**src/rtl/smem_sched.sv**
```systemverilog
// rtl/smem_sched.sv - RC4 phase sequencer and s_memory port arbiter
// Optional phase watchdog enabled by defining SMEM_WATCHDOG_EN.
module smem_sched #(
  parameter int ADDR_W     = 8,
  parameter int DATA_W     = 8,
  parameter int NUM_PHASES = 3
`ifdef SMEM_WATCHDOG_EN
  ,
  parameter int TIMEOUT    = 4096
`endif
) (
  input  logic              clk,
  input  logic              rst,
  input  logic              start,
  output logic              busy,
  output logic              done,
  output logic              err,
  output logic [1:0]        phase,
  output logic [2:0]        t_start,
  input  logic [2:0]        t_fin,
  input  logic [ADDR_W-1:0] t1_addr,
  input  logic [ADDR_W-1:0] t2a_addr,
  input  logic [ADDR_W-1:0] t2b_addr,
  input  logic [DATA_W-1:0] t1_data,
  input  logic [DATA_W-1:0] t2a_data,
  input  logic [DATA_W-1:0] t2b_data,
  input  logic              t1_wr_en,
  input  logic              t2a_wr_en,
  input  logic              t2b_wr_en,
  input  logic              host_req,
  input  logic [ADDR_W-1:0] host_addr,
  output logic              host_gnt,
  output logic [ADDR_W-1:0] mem_addr,
  output logic [DATA_W-1:0] mem_data,
  output logic              mem_wren
);

  typedef enum logic [2:0] {
    IDLE   = 3'd0,
    P1_GO  = 3'd1,
    P1_RUN = 3'd2,
    P2_GO  = 3'd3,
    P2_RUN = 3'd4,
    P3_GO  = 3'd5,
    P3_RUN = 3'd6,
    DONE   = 3'd7
  } state_t;

  state_t state, state_n;
  logic   wd_trip;
  logic   idle_or_done;
  logic   accept_start;

  localparam state_t AFTER_P1 = (NUM_PHASES <= 1) ? DONE : P2_GO;
  localparam state_t AFTER_P2 = (NUM_PHASES <= 2) ? DONE : P3_GO;

  assign idle_or_done = (state == IDLE) || (state == DONE);
  assign accept_start = idle_or_done && start;

  always_ff @(posedge clk or negedge rst) begin
    if (!rst) state <= IDLE;
    else      state <= state_n;
  end

`ifdef SMEM_WATCHDOG_EN
  logic [15:0] wd_cnt;
  logic        in_run;
  logic        in_go;

  assign in_go   = (state == P1_GO) || (state == P2_GO) || (state == P3_GO);
  assign in_run  = (state == P1_RUN) || (state == P2_RUN) || (state == P3_RUN);
  assign wd_trip = in_run && (wd_cnt == 16'(TIMEOUT - 1));

  always_ff @(posedge clk or negedge rst) begin
    if (!rst) begin
      wd_cnt <= '0;
      err    <= 1'b0;
    end else begin
      if (in_go)       wd_cnt <= '0;
      else if (in_run) wd_cnt <= wd_cnt + 16'd1;
      if (accept_start)                       err <= 1'b0;
      else if (wd_trip && state_n == DONE)    err <= 1'b1;
    end
  end
`else
  assign wd_trip = 1'b0;
  assign err     = 1'b0;
`endif

  // A fin seen in the GO cycle completes the phase immediately.
  always_comb begin
    state_n = state;
    t_start = 3'b000;
    phase   = 2'd0;
    busy    = 1'b0;
    done    = 1'b0;
    case (state)
      IDLE: begin
        if (start) state_n = P1_GO;
      end
      P1_GO: begin
        t_start = 3'b001;
        phase   = 2'd1;
        busy    = 1'b1;
        state_n = t_fin[0] ? AFTER_P1 : P1_RUN;
      end
      P1_RUN: begin
        phase = 2'd1;
        busy  = 1'b1;
        if (t_fin[0])     state_n = AFTER_P1;
        else if (wd_trip) state_n = DONE;
      end
      P2_GO: begin
        t_start = 3'b010;
        phase   = 2'd2;
        busy    = 1'b1;
        state_n = t_fin[1] ? AFTER_P2 : P2_RUN;
      end
      P2_RUN: begin
        phase = 2'd2;
        busy  = 1'b1;
        if (t_fin[1])     state_n = AFTER_P2;
        else if (wd_trip) state_n = DONE;
      end
      P3_GO: begin
        t_start = 3'b100;
        phase   = 2'd3;
        busy    = 1'b1;
        state_n = t_fin[2] ? DONE : P3_RUN;
      end
      P3_RUN: begin
        phase = 2'd3;
        busy  = 1'b1;
        if (t_fin[2] || wd_trip) state_n = DONE;
      end
      DONE: begin
        done = 1'b1;
        if (start) state_n = P1_GO;
      end
      default: state_n = IDLE;
    endcase
  end

  // rst gates the grant so a held host_req cannot drive the RAM during reset.
  assign host_gnt = rst && host_req && idle_or_done && !start;

  always_comb begin
    mem_addr = '0;
    mem_data = '0;
    mem_wren = 1'b0;
    case (state)
      P1_GO, P1_RUN: begin
        mem_addr = t1_addr;
        mem_data = t1_data;
        mem_wren = t1_wr_en;
      end
      P2_GO, P2_RUN: begin
        mem_addr = t2a_addr;
        mem_data = t2a_data;
        mem_wren = t2a_wr_en;
      end
      P3_GO, P3_RUN: begin
        mem_addr = t2b_addr;
        mem_data = t2b_data;
        mem_wren = t2b_wr_en;
      end
      default: begin
        if (host_gnt) mem_addr = host_addr;
      end
    endcase
  end

endmodule
```
**config.mk**
```make
export PLATFORM = asap7
export DESIGN_NAME = smem_sched
export DESIGN_NICKNAME = d
export VERILOG_FILES = /design/src/rtl/smem_sched.sv
export SDC_FILE = /design/constraint.sdc
export NUM_CORES = 1
export LEC_CHECK = 0
export BUFFER_PORTS_ARGS = -buffer_cell BUFx2_ASAP7_75t_R
export CORE_UTILIZATION = 40
export CORNER = TC
export DETAILED_ROUTE_END_ITERATION = 12
export PLACE_DENSITY = 0.84
export SETUP_SLACK_MARGIN = 50.0
export SYNTH_ARGS = -nofsm -noshare
export SYNTH_HDL_FRONTEND = slang
export SYNTH_SLANG_ARGS = --single-unit
export TNS_END_PERCENT = 30
```
**constraint.sdc**
```tcl
# times in ps, capacitances in fF
create_clock -name clk -period 400 [get_ports clk]
set_input_delay 80 -clock clk [delete_from_list [all_inputs] [get_ports clk]]
set_output_delay 80 -clock clk [all_outputs]
set_load 0.5 [all_outputs]
```
==> After elaboration in Yosys (flattened, before gate mapping) <==
Cells that the tools add are included.
{ "classes": {"n_lt_le_gt_ge": 0, "eq_ne": 11, "add_sub_neg": 0, "multipliers": 0, "div": 0, "n_reduce_logical": 12, "n_bitwise": 0, "n_shift": 0, "muxes": 16} }
{ "ops": {"columns": ["op", "count"], "rows": [
  ["8-bit one-hot mux with 3 select lines", 2],
  ["3-bit one-hot mux with 7 select lines", 1],
  ["3-bit equality test (second input constant)", 4],
  ["3-bit two-way mux", 4],
  ["3-bit one-hot mux with 3 select lines", 1],
  ["8-bit two-way mux", 1],
  ["2-bit OR reduction", 4],
  ["3-bit by 2-bit equality test with 1-bit output (second input constant)", 2],
  ["2-bit != test (second input constant)", 3],
  ["2-bit one-hot mux with 3 select lines", 1],
  ["6-bit OR reduction", 1],
  ["1-bit two-way mux", 5],
  ["4-bit AND reduction", 1],
  ["3-bit by 1-bit equality test with 1-bit output (second input constant)", 1],
  ["1-bit logical AND", 3],
  ["3-bit zero test", 1],
  ["1-bit one-hot mux with 3 select lines", 1],
  ["2-bit by 1-bit != test with 1-bit output (second input constant)", 1],
  ["1-bit zero test", 1],
  ["1-bit logical OR", 1]
]} }
{ "totals": {"n_memories": 0, "mem_bits_ro": 0, "latchBits": 0, "inputBits": 66, "ramBits": 0, "out_inout_bits": 26, "elab_cells": 40, "reg_bits": 3} }

==> Depth between registers and ports, before layout <==
Gate-level depths: netlist of the first run.
{ "depth": {"depth_word": 6, "mapped_depth": 6, "depth_no_buf": 4} }

==> Worst setup path after synthesis of the first run <==
No wires, ideal clock.
{ "synth_path": {"path_type": "register -> output", "from": "register state[1]", "to": "output port mem_addr[0]", "stages_incl_launch_ff": 7, "arrival_ps": 211.7, "n_path_buf": 2, "required_ps": 320.0, "setup_slack_ps": 108.3, "cell_sequence": "DFFASRHQNx1 BUFx6f AND2x2 AO21x1 AND4x1 BUFx6f AO222x2"} }
{ "synth_between": {"elab_chain_cells": 6, "elab_cells_between_ends": 16, "classes_between": "eq/ne (7); mux (2); reduce/logical (7)"} }
{ "synth_lines": {"columns": ["item", "line_no", "rtl"], "rows": [
  ["start, declared", "49", "state_t state, state_n;"],
  ["start signal, assigned", "62", "else state <= state_n;"],
  ["3-bit equality test or 3-bit zero test (tied branches)", "57", "assign idle_or_done = (state == IDLE) || (state == DONE);"],
  ["1-bit logical OR (*)", "57", null],
  ["1-bit logical AND (*) (2 in a row)", "145", "assign host_gnt = rst && host_req && idle_or_done && !start;"],
  ["net host_gnt", "32", "output logic host_gnt,"],
  ["8-bit two-way mux (*)", "168", "if (host_gnt) mem_addr = host_addr;"],
  ["8-bit one-hot mux with 3 select lines (*)", "151", "case (state)"],
  ["end, declared", "33", "output logic [ADDR_W-1:0] mem_addr,"]
]} }
The timed path passes the listed nets; every way through them passes the cells marked *.

==> Final worst setup path of the first run <==
{ "layout_path": {"from": "register state[2]", "to": "output port mem_addr[3]"} }
{ "layout_between": {"elab_chain_cells": 6, "elab_cells_between_ends": 16, "classes_between": "eq/ne (7); mux (2); reduce/logical (7)"} }
{ "layout_lines": {"columns": ["item", "line_no"], "rows": [
  ["3-bit equality test or 3-bit zero test (tied branches)", "57"],
  ["1-bit logical OR", "57"],
  ["1-bit logical AND (2 in a row)", "145"],
  ["8-bit two-way mux", "168"],
  ["8-bit one-hot mux with 3 select lines (*)", "151"]
]} }
Mark *: on every way between the ends. The rest lies on a longest branch, timed or not.

==> results.md, run 1 <==
- Outcome: complete, no violations
- Largest regs: state (3)
- Grt ovf: 0
- CP max FO: 5
- Synthesized area: 10.9 um2
- Die height: 7.22 um
- Reg2Reg Setup Slack: 159 ps
- Final ANT Viol Nets: 0
- Ratio of cells with drive above 1 in the final layout: 74.6%
- Skew final: 1.50 ps
- Ys Warns: 1
- Max reg flops: 3
- Initial core utilization: 41.0%
- Fillers: 167
- Syn Inst Count: 97
- Count of pins over their slew limit: 0
- Worst reg2reg startpoint: state[2]
- # DRC: 0
- Net count, final: 260
- Slew @ Worst Pin: 57.7 ps
- Largest net degree at the start of global routing: 23
- CTS tree: done
- Setup CP Type: reg -> out
- Setup tns final: 0 ps
- Drt initial violations: 31
- Minimum clock period: 351 ps
- WP data required: 320 ps
- Max H-tree Level: 1
- Clk slew on worst S/H paths: 11 ps
- PortBufs: 90
- Post-synthesis adder-cell area fraction: 0%
- Hold Crit Class: in -> async
- Cts bufs inserted: 3
- Ports: 92
- Routed WL: 404 um
- Hold Fails Final Rpt: 0
- Clk sinks: 3
- Unrepaired setup endpoints after global routing: true
- Xor-xnor portion of the synthesized cell area: 2.94%
- Most common cell after layout, fill and taps aside: BUFx2
- Setup violations, final: 0
- Most flops, register: state
- WL M3: 165 um
- Final cycle utilization of the critical path: 87.7%
- Vias: 1370
- Syn_area_per_cell: 0.112 um2
- Power Density: 15900 nW/um2
- Die width: 7.22 um
- Simple-gate share of the synthesized area: 27.9%
- Placeable Area: 26.6 um2
- Max IR drop VDD: 7.98 mV
- F_max: 2850 MHz
- Worst EP arrival: 271 ps
- Register area: 1.14 um2
- Die area: 52.1 um2
- First-pass GRT wire length: 644 um
- Std cell rows: 19
- RR Endpoint: state[0]
- Post-synthesis compound-gate area fraction: 43.9%
- Largest family of logic cells by synthesized area: compound AO/OA/AOI/OAI gates
- M4 WL: 92 um
- Clock network power share: 5.1%
- Clock Latency Late Sink: 35 ps
- Startpoint Class: register
- Post-CTS Hold Buffers: 0
- Via density per instance: 5.93
- Hpwl dp: 323 um
- Area occupied by multi-input gates: 8.41 um2
- CTS root buf: BUFx2
- Diodes inserted: 0
- WL per Instance: 1.75 um
- Worst Reg2Reg Path Length in Cells: 5
- Gr usage total: 9.73%
- MaxCap Viol Count: 0
- M2 wire length: 118 um
- Synth cell types: 24
- Post-synthesis sequential area ratio: 10.4%
- Final GP Congestion: 0.536
- Total Power: 0.302 mW
- Most frequent cells in the layout: 92 x BUFx2, 20 x AO21x1, 18 x AND2x2
- Combinational Power Share: 88.4%
- Pint: 0.186 mW
- Dpl cell area: 17.6 um2
- Psw: 0.116 mW
- Bufs on Longest Clock Path: 2
- Sequential share of power: 6.5%
- Initial DRT Pass Iterations: 3
- Slew HR: 82.0%
- Layout Area Growth over Synthesis: 74.3%
- Critical Path End Type: primary output
- Yosys reg bits: 3
- Vias in the first global route: 1459
- Net Sw Frac: 38.5%
- Leakage power: 16.2 nW
- Post-route cell area: 19.0 um2
[cell usage after synthesis, drive strengths merged]
cell type | instances | area share (%)
AND3 | 3 | 2.4
AND4 | 1 | 0.94
NOR2 | 2 | 2.1
OA211 | 2 | 2.1
AND2 | 20 | 17
XOR2 | 1 | 1.5
TIEHI | 1 | 0.40
OA21 | 2 | 1.9
BUF | 13 | 12
NAND2 | 1 | 0.80
DFFASRHQN | 3 | 10
NOR3 | 1 | 2.7
OR2 | 1 | 0.80
AO21 | 20 | 16
AO222 | 8 | 13
AO22 | 9 | 11
INV | 5 | 2.0
XNOR2 | 1 | 1.5
OR3 | 2 | 1.6
TIELO | 1 | 0.40
[layer usage]
metal  track usage [%]  part of all wire (%)
M7                   0                     0
M6                   0                     0
M5                4.69                   6.7
M4                6.15                    23
M3                18.0                    41
M2                19.2                    29
[through the flow]
| step | hold slack [ps] | utilization, % | setup WS [ps] | std cells |
|---|---|---|---|---|
| 2_1_floorplan | 58.8 | - | 108 | 99 |
| 3_3_place_gp | 74.8 | 66.2 | 58.0 | 217 |
| 3_5_place_dp | 75.0 | 66.2 | 52.2 | 217 |
| 4_1_cts | 37.8 | 70.8 | 50.4 | 230 |
| 5_1_grt | 35.6 | 71.5 | 42.7 | 231 |
| 6_report | 37.2 | 71.5 | 49.2 | 231 |
[area by class of cell]
| type | instances | share of cell area, % |
|---|---|---|
| multi-input combinational | 76 | 44.2 |
| timing repair buffer | 101 | 40.3 |
| sequential | 3 | 5.98 |
| tap | 38 | 5.83 |
| clock buffer | 4 | 1.53 |
| inverter | 5 | 1.15 |
| tie | 4 | 0.920 |
[what timing repair did]
action	in CTS	in global routing
pin swaps	3	3
setup buffers	7	1
gates resized for setup	2	3
gates cloned	2	0
setup endpoints to repair	18	8
[worst max-delay path by stage]
stage / from / end / depth (start not counted)
global route: state[2] / mem_addr[3] / 6
global placement: state[2] / mem_addr[3] / 5
floorplan: state[1] / mem_addr[0] / 6
finish: state[2] / mem_addr[3] / 6
CTS: state[1] / mem_addr[6] / 6
detailed placement: state[1] / mem_addr[6] / 5
[power by group through the flow]
stage               registers, mW  logic [mW]  clock network (mW)
finish                     0.0196       0.267              0.0155
global route               0.0198       0.280              0.0162
CTS                        0.0194       0.262              0.0153
detailed placement         0.0297       0.229                   0
global placement           0.0292       0.226                   0
floorplan                  0.0182       0.180                   0
[cells by family after synthesis]
family,count (synthesis)
buffers and inverters,18
AOI/OAI and AO/OA,41
and+or+nand+nor,31
xor gates and xnor gates,2
other,2
DFF,3
[worst max-delay path: stages (launching register included)]
cell and delay, ps:
DFFASRHQNx1 72, BUFx3 30, NOR3x2 12, AO21x1 30, AND4x2 28, AO222x2 44
BUFx2 20
Note: power is estimated with default switching activity, not from simulation.
==> run 2, diff against run 1 <==
CORE_UTILIZATION = 35   (was 40)
GPL_TIMING_DRIVEN = 0   (was default)
PLACE_DENSITY = 0.75   (was 0.84)
==> run 2 against run 1 <==
  * Worst setup slack improved by 1.5 ps
  * Cell count increased by 3.9%
  * Clock skew decreased by 0.18 ps
  * Critical endpoint unchanged
  * Critical path depth increased by 1
  * Hold slack got worse by 0.13 ps
  * Critical path type unchanged
  * Highest routed layer unchanged
  * Register-to-register slack improved by 33 ps
  * Design area increased by 3.8%
  * Total power increased by 5.1%
  * Routed wire length decreased by 6.2%
  * Clock-buffer cell count unchanged
  * Via count decreased by 2.5%
  * Sequential cell count unchanged
==> results.md, run 2 (synthesis results as in run 1) <==
- Clock Latency Late Sink: 34 ps
- Count of pins over their slew limit: 0
- Post-CTS Hold Buffers: 0
- Clk sinks: 3
- Outcome: complete, no violations
- Drt initial violations: 9
- Final non-filler cell total: 240
- Vias: 1336
- CP max FO: 9
- Setup tns final: 0 ps
- Fillers: 174
- Sequential share of power: 5.7%
- Max H-tree Level: 1
- Max IR drop VDD: 7.21 mV
- Initial core utilization: 36.7%
- Largest net degree at the start of global routing: 11
- CTS tree: done
- Slew HR: 88.5%
- Clk slew on worst S/H paths: 10 ps
- Via density per instance: 5.57
- Ports: 92
- First-pass GRT wire length: 623 um
- Max reg flops: 3
- Die area: 57.5 um2
- Pint: 0.201 mW
- Die width: 7.58 um
- Initial DRT Pass Iterations: 2
- MaxCap Viol Count: 0
- WL M3: 142 um
- Bufs on Longest Clock Path: 2
- Cts bufs inserted: 3
- Ratio of cells with drive above 1 in the final layout: 76.0%
- Net count, final: 267
- M4 WL: 69 um
- Skew final: 1.32 ps
- Clock network power share: 4.6%
- Layout Area Growth over Synthesis: 81.0%
- Final GP Congestion: 0.531
- Placed Cells: 229
- Hold Fails Final Rpt: 0
- PortBufs: 90
- Unrepaired setup endpoints after global routing: true
- F_max: 2860 MHz
- Psw: 0.116 mW
- Net Sw Frac: 36.5%
- Placeable Area: 29.7 um2
- Hpwl dp: 330 um
- Die height: 7.58 um
- Combinational Power Share: 89.7%
- Grt ovf: 0
- Hold Crit Class: in -> async
- Vias in the first global route: 1402
- Setup violations, final: 0
- CTS root buf: BUFx2
- Final cycle utilization of the critical path: 87.3%
- Worst EP arrival: 269 ps
- Setup CP Type: reg -> out
- WP data required: 320 ps
- Power Density: 16100 nW/um2
- Slew @ Worst Pin: 36.7 ps
- Diodes inserted: 0
- Most common cell after layout, fill and taps aside: BUFx2
- Final core occ: 66.4%
- Leakage power: 17.4 nW
- Std cell rows: 20
- # DRC: 0
- WL per Instance: 1.58 um
- M2 wire length: 136 um
- Startpoint Class: register
- Gr usage total: 8.20%
- Final ANT Viol Nets: 0
- Routed WL: 379 um
- Critical Path End Type: primary output
- Largest regs: state (3)
- Minimum clock period: 349 ps
- Most frequent cells in the layout: 102 x BUFx2, 19 x AO21x1, 18 x AND2x2
- Most flops, register: state
-- run 2: cell count changes in the layout (fill, tap and decap cells not counted) --
cell    before  now
AND4x2       1    0
AO21x1      20   19
BUFx2       92  102
BUFx3       11    6
BUFx6f       2    6
-- run 2: cell type report --
class	instances	area, um2	share of cell area, %
Timing Repair Buffer	97	7.23	36.6
Inverter	5	0.219	1.11
Tap cell	40	1.17	5.91
Clock buffer	4	0.292	1.48
Sequential cell	3	1.14	5.76
Multi-Input combinational cell	74	8.21	41.6
Buffer	13	1.31	6.65
Tie cell	4	0.175	0.886
-- run 2: routing by layer --
metal	share of wire (%)	GRT usage, %
M2	36	17.0
M6	0	0
M4	18	5.13
M3	37	14.2
M7	0	0
M5	8.2	4.29
-- run 2: power by group through the flow --
stage          Combinational (mW)  Sequential [mW]  Clock [mW]
2_1_floorplan               0.180           0.0182           0
3_3_place_gp                0.265           0.0182           0
3_5_place_dp                0.267           0.0183           0
4_1_cts                     0.283           0.0181      0.0147
5_1_grt                     0.298           0.0183      0.0154
6_report                    0.284           0.0181      0.0147
-- run 2: stage by stage --
stage | worst slack (ps) | power [mW] | instance area [um2] | hold slack, ps
4_1_cts | 51.5 | 0.316 | 19.6 | 37.2
3_5_place_dp | 77.8 | 0.285 | 18.7 | 74.7
3_3_place_gp | 79.6 | 0.283 | 18.7 | 74.3
5_1_grt | 45.4 | 0.332 | 19.7 | 35.7
6_report | 50.7 | 0.317 | 19.7 | 37.0
2_1_floorplan | 108 | 0.198 | 11.0 | 58.8
-- run 2: path summary, 6_finish.rpt --
path	from	to	slack (ps)	cells after the start
min in group clk	start	state[2]	75	3
worst min register to register	state[0]	state[1]	94	3
max in group asynchronous	rst	state[2]	348	1
worst min-delay path	rst	state[0]	37	1
worst max register to register	state[2]	state[0]	192	5
worst max-delay path	state[1]	mem_addr[3]	51	7
-- run 2: worst max-delay path, cell delays in order, from the launching register on --
cell and delay (ps):
DFFASRHQNx1 59, BUFx6f 26, AND2x4 23, AO21x1 23
AND4x1 19, BUFx6f 20, AO222x2 43, BUFx2 20
-- run 2: timing repair --
action	4_1_cts	5_1_grt
resized for setup	1	0
setup endpoints to repair	8	17
pin swaps	1	2
setup buffers	5	2
